===== config.mk =====
export PLATFORM = asap7
export DESIGN_NAME = uart_rx_fifo
export DESIGN_NICKNAME = d
export VERILOG_FILES = /design/src/rtl/uart_pkg.sv /design/src/rtl/sync_fifo.sv /design/src/rtl/uart_rx_fifo.sv
export SDC_FILE = /design/constraint.sdc
export NUM_CORES = 1
export LEC_CHECK = 0
export BUFFER_PORTS_ARGS = -buffer_cell BUFx2_ASAP7_75t_R
export CAP_MARGIN = 20
export CORE_MARGIN = 1.2
export CORE_UTILIZATION = 45
export CORNER = BC
export CTS_CLUSTER_SIZE = 14
export DETAILED_ROUTE_END_ITERATION = 12
export PLACE_DENSITY = 0.69
export SETUP_SLACK_MARGIN = 2.0
export SYNTH_ARGS = -nofsm -noshare
export SYNTH_HDL_FRONTEND = slang
export SYNTH_HIERARCHICAL = 1
export SYNTH_MINIMUM_KEEP_SIZE = 0
export SYNTH_SLANG_ARGS = --single-unit

===== constraint.sdc =====
# times in ps, capacitances in fF
create_clock -name clk -period 531 [get_ports clk]
set_input_delay 53.1 -clock clk [delete_from_list [all_inputs] [get_ports clk]]
set_output_delay 53.1 -clock clk [all_outputs]
set_load 2 [all_outputs]

===== src/rtl/uart_pkg.sv =====
// Shared definitions for the UART receiver: receive-state encoding,
// oversampling constants and the baud-tick divider calculation.
package uart_pkg;

    typedef enum logic [1:0] {
        ST_IDLE,
        ST_START,
        ST_DATA,
        ST_STOP
    } rx_state_e;

    localparam int OVERSAMPLE = 16;
    localparam int MID_SAMPLE = 7;

    // Clock cycles per oversample tick, integer floor; never below 1.
    function automatic int calc_div(input int clk_freq, input int baud);
        int div;
        div = clk_freq / (baud * OVERSAMPLE);
        return (div < 1) ? 1 : div;
    endfunction

endpackage


===== src/rtl/sync_fifo.sv =====
// Synchronous circular FIFO with show-ahead output. Pointers carry one
// extra wrap bit so full and empty are distinguishable. A push while full
// is dropped (and flagged) unless a pop frees a slot in the same cycle.
module sync_fifo #(
    parameter int DATA_W = 8,
    parameter int DEPTH  = 4
) (
    input  logic              clk,
    input  logic              reset,
    input  logic              push,
    input  logic              pop,
    input  logic [DATA_W-1:0] din,
    output logic [DATA_W-1:0] dout,
    output logic              empty,
    output logic              full,
    output logic              drop
);

    localparam int AW = $clog2(DEPTH);

    logic [AW:0]       wr_ptr_q, wr_ptr_d;
    logic [AW:0]       rd_ptr_q, rd_ptr_d;
    logic [DATA_W-1:0] mem_q [DEPTH];
    logic              do_push;
    logic              do_pop;

    // Status flags, accepted operations and next pointer values.
    always_comb begin
        empty    = (wr_ptr_q == rd_ptr_q);
        full     = (wr_ptr_q[AW] != rd_ptr_q[AW]) &&
                   (wr_ptr_q[AW-1:0] == rd_ptr_q[AW-1:0]);
        do_pop   = pop && !empty;
        do_push  = push && (!full || do_pop);
        drop     = push && full && !do_pop;
        wr_ptr_d = wr_ptr_q + (AW+1)'(do_push);
        rd_ptr_d = rd_ptr_q + (AW+1)'(do_pop);
        dout     = empty ? '0 : mem_q[rd_ptr_q[AW-1:0]];
    end

    // Pointer registers; only control state is reset.
    always_ff @(posedge clk) begin
        if (reset) begin
            wr_ptr_q <= '0;
            rd_ptr_q <= '0;
        end else begin
            wr_ptr_q <= wr_ptr_d;
            rd_ptr_q <= rd_ptr_d;
        end
    end

    // Storage write; contents are don't-care while the slot is unoccupied.
    always_ff @(posedge clk) begin
        if (do_push) begin
            mem_q[wr_ptr_q[AW-1:0]] <= din;
        end
    end

endmodule


===== src/rtl/uart_rx_fifo.sv =====
// 8N1 UART receiver with 16x oversampling feeding a small show-ahead FIFO.
// The line is synchronised, sampled mid-bit by a tick-driven FSM, and good
// bytes are pushed into the FIFO the cycle after the stop-bit sample.
module uart_rx_fifo
    import uart_pkg::*;
#(
    parameter int CLK_FREQ   = 100_000_000,
    parameter int BAUD       = 9600,
    parameter int FIFO_DEPTH = 4
) (
    input  logic       clk,
    input  logic       reset,
    input  logic       rx,
    input  logic       rd_en,
    output logic [7:0] rx_data,
    output logic       rx_done,
    output logic       fifo_full,
    output logic       frame_err,
    output logic       overrun
);

    localparam int DIV = calc_div(CLK_FREQ, BAUD);
    localparam int TW  = (DIV > 1) ? $clog2(DIV) : 1;

    localparam logic [TW-1:0] TICK_LAST = TW'(DIV - 1);
    localparam logic [3:0]    SCNT_MID  = 4'(MID_SAMPLE);
    localparam logic [3:0]    SCNT_LAST = 4'(OVERSAMPLE - 1);

    logic          rx_meta_q, rx_meta_d;
    logic          rx_s_q, rx_s_d;
    logic [TW-1:0] tcnt_q, tcnt_d;
    logic          tick;
    rx_state_e     state_q, state_d;
    logic [3:0]    scnt_q, scnt_d;
    logic [2:0]    bcnt_q, bcnt_d;
    logic [7:0]    shift_q, shift_d;
    logic          push;
    logic          frame_err_q, frame_err_d;
    logic          overrun_q, overrun_d;
    logic          fifo_empty;
    logic          fifo_drop;

    // Two-stage synchroniser path and free-running tick divider.
    always_comb begin
        rx_meta_d = rx;
        rx_s_d    = rx_meta_q;
        tick      = (tcnt_q == TICK_LAST);
        tcnt_d    = tick ? '0 : tcnt_q + TW'(1);
    end

    // Synchroniser (idles high) and tick counter registers.
    always_ff @(posedge clk) begin
        if (reset) begin
            rx_meta_q <= 1'b1;
            rx_s_q    <= 1'b1;
            tcnt_q    <= '0;
        end else begin
            rx_meta_q <= rx_meta_d;
            rx_s_q    <= rx_s_d;
            tcnt_q    <= tcnt_d;
        end
    end

    // Receive FSM state register.
    always_ff @(posedge clk) begin
        if (reset) begin
            state_q <= ST_IDLE;
        end else begin
            state_q <= state_d;
        end
    end

    // Receive FSM next-state logic; a high line at mid start bit is a glitch.
    always_comb begin
        state_d = state_q;
        case (state_q)
            ST_IDLE:  if (!rx_s_q) state_d = ST_START;
            ST_START: if (tick && scnt_q == SCNT_MID)
                          state_d = rx_s_q ? ST_IDLE : ST_DATA;
            ST_DATA:  if (tick && scnt_q == SCNT_LAST && bcnt_q == 3'd7)
                          state_d = ST_STOP;
            ST_STOP:  if (tick && scnt_q == SCNT_LAST) state_d = ST_IDLE;
            default:  state_d = ST_IDLE;
        endcase
    end

    // Receive FSM outputs: push a good byte or flag a low stop bit.
    always_comb begin
        push        = 1'b0;
        frame_err_d = 1'b0;
        if (state_q == ST_STOP && tick && scnt_q == SCNT_LAST) begin
            push        = rx_s_q;
            frame_err_d = !rx_s_q;
        end
        overrun_d = fifo_drop;
    end

    // Sample and bit counters plus the LSB-first shift register.
    always_comb begin
        scnt_d  = scnt_q;
        bcnt_d  = bcnt_q;
        shift_d = shift_q;
        case (state_q)
            ST_IDLE: begin
                scnt_d = '0;
                bcnt_d = '0;
            end
            ST_START: begin
                if (tick) scnt_d = (scnt_q == SCNT_MID) ? '0 : scnt_q + 4'd1;
            end
            ST_DATA: begin
                if (tick) begin
                    scnt_d = scnt_q + 4'd1;
                    if (scnt_q == SCNT_LAST) begin
                        shift_d = {rx_s_q, shift_q[7:1]};
                        bcnt_d  = bcnt_q + 3'd1;
                    end
                end
            end
            ST_STOP: begin
                if (tick) scnt_d = scnt_q + 4'd1;
            end
            default: begin
                scnt_d = '0;
                bcnt_d = '0;
            end
        endcase
    end

    // Counter and flag registers; the shift register holds data only.
    always_ff @(posedge clk) begin
        if (reset) begin
            scnt_q      <= '0;
            bcnt_q      <= '0;
            frame_err_q <= 1'b0;
            overrun_q   <= 1'b0;
        end else begin
            scnt_q      <= scnt_d;
            bcnt_q      <= bcnt_d;
            frame_err_q <= frame_err_d;
            overrun_q   <= overrun_d;
        end
        shift_q <= shift_d;
    end

    sync_fifo #(
        .DATA_W (8),
        .DEPTH  (FIFO_DEPTH)
    ) u_fifo (
        .clk   (clk),
        .reset (reset),
        .push  (push),
        .pop   (rd_en),
        .din   (shift_q),
        .dout  (rx_data),
        .empty (fifo_empty),
        .full  (fifo_full),
        .drop  (fifo_drop)
    );

    assign rx_done   = !fifo_empty;
    assign frame_err = frame_err_q;
    assign overrun   = overrun_q;

endmodule


==> flow_metrics.py, run 1 <==
metrics = {
    "outcome": {
        "outcome": "finished clean",
    },
    "worst_setup_path": {
        "crit_slowest_cell": "OR5x1",
        "regToRegSetupSlack_ps": 212,
        "reg2regPathDepth": 8,
        "cpPeakStageDelay_ps": 70,
        "critPathMaxFanout": 18,
        "crit_arrival_ps": 357,
        "worstSetupEndpointType": "register",
        "path_delay_family": "simple AND/OR/NAND/NOR gates",
        "path_buf_inv": 1,
        "crit_chain": "NAND2x1, OR5x1, OR5x1, NOR2x1, INVx1, OR3x1, NOR2x2, OA21x2",
        "reg2reg_from": "tcnt_q[5]$_SDFF_PP0_",
        "crit_required_ps": 570,
        "path_common_cell": "OR5x1",
        "worst_r2r_endpoint": "u_fifo/mem_q[3][4]$_DFFE_PP_",
        "critPathKind": "register to register",
        "cp-start-kind": "register",
    },
    "synth": {
        "yosys.area.top_type_share": 0.4000,
        "synth_top_cell_by_area": "DFFHQNx1",
        "syn_nets": 405,
        "ys_ff_latch": 69,
        "synthCells": 401,
        "syn_area_um2": 50.30,
        "yosysSeqAreaShare": 0.4000,
        "synthArstFlopShare": 0,
        "yosysWarnings": 33,
        "synth_cell_types": 40,
        "ys.flop_type": "DFFHQNx1",
        "syn_avg_cell_area_um2": 0.1254,
        "synthTopCellsByArea": "DFFHQNx1 (40%), AND3x1 (8.0%), OA21x2 (6.5%), INVx1 (5.9%), NAND2x1 (4.9%)",
    },
    "drt": {
        "vias": 3352,
        "m3_length_um": 412,
        "antenna_left": 0,
        "wl_m4_um": 52,
        "drt_wl_total_um": 845,
        "drt-m2-wl_um": 362,
        "drt-vias-per-instance": 6.883,
        "drc": 0,
        "wl_per_cell_um": 1.735,
        "drtIter0Drc": 89,
        "drt_pass1_iterations": 4,
    },
    "timing": {
        "period_share": 0.5999,
        "fin_skew_ps": 4.389,
        "worstMarginPinSlew_ps": 183.4,
        "hold_ws_ps": 17.81,
        "fin_setup_tns_ps": 0,
        "finalSetupViolCount": 0,
        "maxSlewViolCount": 0,
        "hold_viol_final": 0,
        "period_needed_ps": 318.5,
        "setup_slack_ps": 212.5,
        "slew_headroom": 0.4270,
        "rsz0062_at_grt": "no",
        "max_freq_ghz": 3.139,
    },
    "place": {
        "dp_slack_ps": 213.8,
        "dp_hpwl_um": 586.1,
        "place_congestion": 0.5240,
        "port_buffers": 15,
    },
    "clock_tree": {
        "cts_resized": 0,
        "clock_path_buffers": 2,
        "postCtsHoldBufs": 0,
        "clk_latency_ps": 47,
        "cts_root_buf": "BUFx2",
        "htree_num_levels": 3,
        "cts.clk_slew.worst_paths_ps": 27,
        "cts_setup_buffers": 0,
        "clock-sinks": 69,
        "cts_buffers": 9,
        "cts_tree": "done",
    },
    "die": {
        "die_h_um": 12.97,
        "initial_core_util": 0.4656,
        "fp.coreArea_um2": 108.0,
        "dieWidth_um": 12.97,
        "ios": 16,
        "die_area_um2": 168.3,
        "rows": 38,
    },
    "grt": {
        "grt_max_degree": 36,
        "grt_pass1_wl_um": 1387,
        "grt_overflow": 0,
        "grt_pass1_vias": 3019,
        "grtUsageTotal": 0.06315,
    },
    "layout": {
        "regArea_um2": 20.12,
        "syn2layout_area_growth_pct": 6.667,
        "drive_above_1_share": 0.3187,
        "multiInputGateArea_um2": 25.21,
        "final_cell_mix": "DFFHQNx1 (69), INVx1 (68), AND3x1 (46)",
        "final_common_cell": "DFFHQNx1",
        "fin_nets": 410,
        "final_core_util": 0.4966,
        "diodes": 0,
        "fillers": 538,
    },
    "power_and_ir_drop": {
        "cellPowerDensity_nw_per_um2": 6683,
        "p_leak_nw": 35.59,
        "power_mw": 0.3586,
        "peakVddDrop_mv": 2.589,
    },
    "worst_hold_path": {
        "holdPathStages": 2,
        "min_delay_worst_endpoint": "rx_meta_q$_SDFF_PP1_",
        "worstHoldStart": "rx",
        "hold_class": "primary input to register",
    },
    "job": {
        "max_cap_viol_count": 0,
    },
}
stage by stage:
stage,area (um^2),std cells
after global routing,53.65,487
after CTS,53.65,487
after detailed placement,51.76,471
after global placement,51.76,471
after floorplan,50.30,401
final,53.65,487
synthesized netlist by cell type, types with 9 or more instances:
master,n
AND2x2,9
AND3x1,46
AO21x1,19
AO21x2,10
BUFx2,13
DFFHQNx1,69
INVx1,68
NAND2x1,28
OA211x2,18
OA21x2,32
OR3x1,15
OR4x1,12
how the worst max path moves through the flow:
stage,depth (start not counted),slack [ps],startpoint,end
detailed placement,8,214,tcnt_q[5]$_SDFF_PP0_,u_fifo/mem_q[3][2]$_DFFE_PP_
global route,8,200,tcnt_q[5]$_SDFF_PP0_,u_fifo/mem_q[3][4]$_DFFE_PP_
global placement,8,216,tcnt_q[5]$_SDFF_PP0_,u_fifo/mem_q[3][0]$_DFFE_PP_
CTS,8,215,tcnt_q[5]$_SDFF_PP0_,u_fifo/mem_q[3][3]$_DFFE_PP_
finish,8,212,tcnt_q[5]$_SDFF_PP0_,u_fifo/mem_q[3][4]$_DFFE_PP_
floorplan,9,250,scnt_q[0]$_SDFFE_PP0P_,u_fifo/mem_q[3][0]$_DFFE_PP_
where the power goes:
| group | internal (mW) | switching (mW) | leakage, nW | total [mW] |
|---|---|---|---|---|
| clock network | 0.0790 | 0.0750 | 1.54 | 0.154 |
| logic | 0.00334 | 0.00371 | 22.7 | 0.00707 |
| registers | 0.196 | 0.00189 | 11.3 | 0.198 |
| total | 0.278 | 0.0806 | 35.6 | 0.359 |
layer usage:
metal | share of wire | vias to the layer above | track usage
M7 | 0 | - | 0
M6 | 0 | 0 | 0
M5 | 0.020 | 0 | 0.01767
M4 | 0.062 | 18 | 0.01978
M3 | 0.49 | 144 | 0.1255
M2 | 0.43 | 1814 | 0.1453
M1 | - | 1376 | -
registers in the layout, indices dropped and copies added (netlist names):
signal           count
shift_q              8
state_q              2
scnt_q               4
frame_err            1
u_fifo/wr_ptr_q      3
overrun              1
rx_meta_q            1
u_fifo/mem_q        32
u_fifo/rd_ptr_q      3
bcnt_q               3
rx_s_q               1
tcnt_q              10
cell type report:
| type | count | share of cell area |
|---|---|---|
| repair buffers | 16 | 0.02201 |
| clock buffers | 12 | 0.02989 |
| well taps | 76 | 0.04130 |
| clock inverters | 4 | 0.005435 |
| flip-flops and latches | 69 | 0.3750 |
| multi-input cells | 241 | 0.4698 |
| inverters | 69 | 0.05652 |
cells by family (layout without fill, tap and decap cells):
kind of cell	count (synthesis)	count (layout)	share of synthesized area
AND/OR/NAND/NOR	141	141	0.2754
AO/OA/AOI/OAI	92	92	0.2003
buffers and inverters	91	101	0.09884
flip-flops	69	69	0.4000
XOR/XNOR	8	8	0.02551
Power figures use the tool's default switching activity.
==> run 2: changes to the inputs <==
ABC_AREA = 1   (was unset)
PLACE_DENSITY = 0.72   (was 0.69)
clock period = 260 ps   (was 531 ps; I/O delays follow)
==> flow_metrics.py, run 2 <==
metrics = {
    "layout": {
        "fillers": 572,
        "stdcell_count": 555,
        "drive_above_1_share": 0.2432,
        "final_common_cell": "DFFHQNx1",
        "multiInputGateArea_um2": 29.22,
        "largest_reg_flops": 32,
        "fin_nets": 476,
        "syn2layout_area_growth_pct": 12.01,
        "final_cell_mix": "DFFHQNx1 (68), INVx1 (62), AO21x1 (53)",
        "diodes": 0,
        "regArea_um2": 20.14,
    },
    "synth": {
        "synth_comb_area_leader": "simple AND/OR/NAND/NOR gates",
        "synth_compound_area_frac": 0.2148,
        "yosys.cell_count.top_type": "DFFHQNx1",
        "yosys.area.top_type_share": 0.3734,
        "synthArstFlopShare": 0,
        "ys_ff_latch": 69,
        "synthCells": 436,
        "syn_area_um2": 53.89,
        "yosysSeqAreaShare": 0.3734,
        "syn_nets": 440,
        "yosys.area_share.simple": 0.3060,
        "yosysWarnings": 33,
        "synth_fa_ha_area_frac": 0,
        "synth_top_cell_by_area": "DFFHQNx1",
        "ys.flop_type": "DFFHQNx1",
        "synth_cell_types": 24,
        "netlist_top_cells_count": "DFFHQNx1 (69), INVx1 (64), AO21x1 (53)",
        "synthTopCellsByArea": "DFFHQNx1 (37%), AO21x1 (8.6%), NOR2x1 (7.3%), NAND2x1 (5.8%), AND3x1 (5.5%)",
        "syn_avg_cell_area_um2": 0.1236,
        "yosys.area_share.xor_xnor": 0.02137,
    },
    "drt": {
        "drt_wl_total_um": 870,
        "wl_m4_um": 49,
        "vias": 3450,
        "drt_pass1_iterations": 3,
        "m3_length_um": 443,
        "routed.top_layer": "M5",
        "drtIter0Drc": 36,
        "drt-m2-wl_um": 350,
        "wl_per_cell_um": 1.568,
        "drc": 0,
        "drt-vias-per-instance": 6.216,
        "antenna_left": 0,
    },
    "timing": {
        "hold_ws_ps": 4.585,
        "max_freq_ghz": 4.016,
        "finalSetupViolCount": 0,
        "hold_viol_final": 0,
        "rsz0062_at_grt": "no",
        "period_needed_ps": 249.0,
        "period_share": 0.9578,
        "maxSlewViolCount": 0,
        "worstMarginPinSlew_ps": 82.65,
        "fin_setup_tns_ps": 0,
        "slew_headroom": 0.7417,
        "fin_skew_ps": 3.050,
    },
    "die": {
        "ios": 16,
        "rows": 39,
        "dieWidth_um": 13.34,
        "fp.coreArea_um2": 114.3,
        "initial_core_util": 0.4715,
        "die_area_um2": 178.0,
        "die_h_um": 13.34,
    },
    "place": {
        "place_congestion": 0.5261,
        "port_buffers": 15,
        "dp_hpwl_um": 653.8,
        "dpl.cell_count": 533,
    },
    "worst_setup_path": {
        "worstSetupEndpointType": "register",
        "crit_arrival_ps": 294,
        "crit_required_ps": 305,
        "cp-start-kind": "register",
        "critPathMaxFanout": 18,
        "critPathKind": "register to register",
    },
    "power_and_ir_drop": {
        "power_mw": 0.9075,
        "power_frac_comb": 0.126,
        "power.switching_mw": 0.2247,
        "p_int_mw": 0.6828,
        "peakVddDrop_mv": 5.759,
        "power_frac_clock": 0.417,
        "p_leak_nw": 40.51,
        "swShare": 0.2476,
        "seqPwrFrac": 0.456,
        "cellPowerDensity_nw_per_um2": 15040,
    },
    "outcome": {
        "outcome": "finished clean",
    },
    "grt": {
        "grt_max_degree": 19,
        "grt_pass1_wl_um": 1506,
        "grt_pass1_vias": 3316,
        "grt_overflow": 0,
        "grtUsageTotal": 0.06482,
    },
    "clock_tree": {
        "clock-sinks": 69,
        "cts.clk_slew.worst_paths_ps": 16,
        "clock_path_buffers": 2,
        "cts_root_buf": "BUFx4",
        "htree_num_levels": 3,
        "cts_tree": "done",
        "cts_buffers": 9,
        "clk_latency_ps": 47,
    },
    "worst_hold_path": {
        "hold_class": "primary input to register",
    },
    "job": {
        "max_cap_viol_count": 0,
    },
}
## run 2: cells by family after synthesis
| group | count (synthesis) |
|---|---|
| xor gates and xnor gates | 7 |
| AOI/OAI and AO/OA | 115 |
| and+or+nand+nor | 161 |
| DFF | 69 |
| buffers and inverters | 84 |
## run 2: layer usage
metal / track usage / up-vias
M5: 0.02692 / 0
M7: 0 / -
M4: 0.01708 / 27
M6: 0 / 0
M1: - / 1464
M3: 0.1325 / 112
M2: 0.1387 / 1847
## run 2: critical path, cell delays in order (launching register included)
cell and delay [ps]:
DFFHQNx1 43, INVx1 14, NOR2x1 9, AND2x2 18
INVx2 9, NOR3x1 13, AND3x1 23, AND2x2 19
INVx1 8, AOI21x1 24, BUFx3 30, AND3x1 25
NOR2x1 8
## run 2: power by group through the flow
stage	clock, mW	sequential (mW)	combinational, mW
after floorplan	0	0.428	0.102
after global routing	0.397	0.414	0.121
final	0.379	0.414	0.115
after detailed placement	0	0.429	0.114
after CTS	0.382	0.414	0.115
after global placement	0	0.429	0.111
## run 2: cell type report
type,instances,area share
flip-flops and latches,69,0.3336
inverters,69,0.05193
clock buffers,16,0.03913
repair buffers,40,0.05362
well taps,78,0.03768
multi-input cells,283,0.4841
## run 2: through the flow
step                setup WS [ps]  instance area (um^2)  utilization
floorplan                   5.978                 53.89            -
global placement            16.51                 57.47       0.5029
detailed placement          10.11                 57.47       0.5029
CTS                         5.316                 60.00       0.5249
global route                3.687                 60.36       0.5281
finish                      10.98                 60.36       0.5281
## run 2: path summary, 6_finish.rpt
path / start / end / slack, ps / depth (start not counted)
worst max-delay path: tcnt_q[2]$_SDFF_PP0_ / u_fifo/mem_q[0][3]$_DFFE_PP_ / 11 / 12
worst min-delay path: rd_en / u_fifo/rd_ptr_q[0]$_SDFF_PP0_ / 5 / 3
worst max register to register: tcnt_q[2]$_SDFF_PP0_ / u_fifo/mem_q[0][3]$_DFFE_PP_ / 11 / 12
worst min register to register: rx_meta_q$_SDFF_PP1_ / rx_s_q$_SDFF_PP1_ / 31 / 1
## run 2: what timing repair did
item / CTS / global route
hold buffers: 2 / 1
endpoints found under the setup margin: 9 / 9
pin swaps: 0 / 0
hold endpoints to repair: 5 / 1
resized for setup: 1 / 2
setup buffers: 0 / 3
==> run 3: changes to the inputs <==
PLACE_DENSITY = 0.69   (was 0.72)
clock period = 290 ps   (was 260 ps; I/O delays follow)
==> flow_metrics.py, run 3 (synthesized netlist as in run 2, its figures left out) <==
metrics = {
    "grt": {
        "grt_pass1_wl_um": 1468,
        "grtUsageTotal": 0.06202,
        "grt_max_degree": 25,
        "grt_overflow": 0,
        "grt_pass1_vias": 3239,
    },
    "die": {
        "dieWidth_um": 13.34,
        "fp.coreArea_um2": 114.3,
        "rows": 39,
        "ios": 16,
        "die_area_um2": 178.0,
        "die_h_um": 13.34,
        "initial_core_util": 0.4715,
    },
    "power_and_ir_drop": {
        "power.switching_mw": 0.2092,
        "cellPowerDensity_nw_per_um2": 13840,
        "power_frac_clock": 0.426,
        "peakVddDrop_mv": 4.207,
        "power_frac_comb": 0.112,
        "power_mw": 0.8168,
        "p_int_mw": 0.6076,
        "p_leak_nw": 38.49,
        "seqPwrFrac": 0.462,
        "swShare": 0.2561,
    },
    "timing": {
        "worstMarginPinSlew_ps": 90.15,
        "hold_ws_ps": 6.504,
        "fin_setup_tns_ps": 0,
        "rsz0062_at_grt": "no",
        "setup_slack_ps": 21.13,
        "finalSetupViolCount": 0,
        "slew_headroom": 0.7183,
        "period_needed_ps": 268.9,
        "max_freq_ghz": 3.719,
        "maxSlewViolCount": 0,
        "hold_viol_final": 0,
        "period_share": 0.9271,
        "fin_skew_ps": 3.102,
    },
    "worst_setup_path": {
        "cpPeakStageDelay_ps": 61,
        "crit_required_ps": 261,
        "path_delay_family": "flip-flops",
        "crit_arrival_ps": 240,
        "worstSetupEndpointType": "output pin",
        "crit_chain": "XOR2x2, NOR2x1, NAND2x1, INVx1, AOI21x1, BUFx2",
        "critPathKind": "register to output pin",
        "cp-start-kind": "register",
        "crit_slowest_cell": "DFFHQNx1",
        "path_buf_inv": 2,
        "critPathMaxFanout": 9,
    },
    "drt": {
        "antenna_left": 0,
        "drt-m2-wl_um": 349,
        "drc": 0,
        "wl_m4_um": 42,
        "drtIter0Drc": 50,
        "drt_wl_total_um": 845,
        "wl_per_cell_um": 1.568,
        "vias": 3407,
        "drt-vias-per-instance": 6.321,
        "m3_length_um": 429,
        "drt_pass1_iterations": 3,
    },
    "clock_tree": {
        "htree_num_levels": 3,
        "clock-sinks": 69,
        "clk_latency_ps": 47,
        "cts_root_buf": "BUFx4",
        "cts.clk_slew.worst_paths_ps": 17,
        "cts_buffers": 9,
        "clock_path_buffers": 2,
        "cts_setup_buffers": 0,
        "cts_tree": "done",
    },
    "layout": {
        "diodes": 0,
        "final_area_um2": 59.02,
        "largest_reg_flops": 32,
        "final_core_util": 0.5164,
        "drive_above_1_share": 0.2126,
        "stdcell_count": 539,
        "fin_nets": 460,
        "final_common_cell": "DFFHQNx1",
        "final_cell_mix": "DFFHQNx1 (69), INVx1 (63), AO21x1 (53)",
        "syn2layout_area_growth_pct": 9.523,
    },
    "place": {
        "dpl.cell_count": 521,
        "port_buffers": 15,
        "dp_slack_ps": 31.53,
        "dp_hpwl_um": 634.7,
        "place_congestion": 0.5338,
        "placed_cell_area_um2": 56.42,
    },
    "outcome": {
        "outcome": "finished clean",
    },
    "worst_hold_path": {
        "hold_class": "primary input to register",
    },
    "job": {
        "max_cap_viol_count": 0,
    },
}
## run 3: changes by cell type in the layout (fill, tap and decap cells not counted), sizes merged
cell	change
BUF	-18
INV	+2
## run 3: worst paths after layout
path	cells after the start	endpoint	slack [ps]	from
worst min register to register	1	rx_s_q$_SDFF_PP1_	31	rx_meta_q$_SDFF_PP1_
worst max register to register	12	u_fifo/mem_q[3][0]$_DFFE_PP_	30	tcnt_q[9]$_SDFF_PP0_
worst max-delay path	6	rx_data[0]	21	u_fifo/wr_ptr_q[0]$_SDFF_PP0_
worst min-delay path	3	rx_meta_q$_SDFF_PP1_	7	rx
## run 3: layer usage
| metal | share of wire | track usage | vias up |
|---|---|---|---|
| M1 | - | - | 1433 |
| M2 | 0.41 | 0.1382 | 1841 |
| M3 | 0.51 | 0.1232 | 110 |
| M4 | 0.050 | 0.01642 | 23 |
| M5 | 0.028 | 0.02418 | 0 |
| M6 | 0 | 0 | 0 |
| M7 | 0 | 0 | - |
## run 3: worst register-to-register path: stages (launching register included)
cell and delay (ps):
DFFHQNx1 49, INVx2 11, NAND2x1 15, NOR2x1 14, NAND2x1 18, NOR3x1 16, AND3x1 16, AND2x2 19
INVx1 9, AOI21x1 16, BUFx3 32, AO21x1 30, OAI21x1 6
## run 3: cell type report
class / count / area (um^2)
tap: 78 / 2.274
fill: 571 / 55.27
inverter: 69 / 3.120
multi-input combinational: 283 / 29.22
timing repair buffer: 24 / 1.852
sequential: 69 / 20.12
clock inverter: 2 / 0.1750
clock buffer: 14 / 2.260
## run 3: power by group through the flow
| stage | registers [mW] | clock network [mW] | logic [mW] |
|---|---|---|---|
| 2_1_floorplan | 0.384 | 0 | 0.0911 |
| 3_3_place_gp | 0.391 | 0 | 0.0894 |
| 3_5_place_dp | 0.391 | 0 | 0.0909 |
| 4_1_cts | 0.377 | 0.353 | 0.0915 |
| 5_1_grt | 0.377 | 0.364 | 0.0962 |
| 6_report | 0.377 | 0.348 | 0.0914 |
## run 3: what timing repair did
item | 4_1_cts | 5_1_grt
hold buffers | 2 | 0
resized for setup | 0 | 1
endpoints found under the setup margin | 0 | 8
endpoints found under the hold margin | 3 | 0
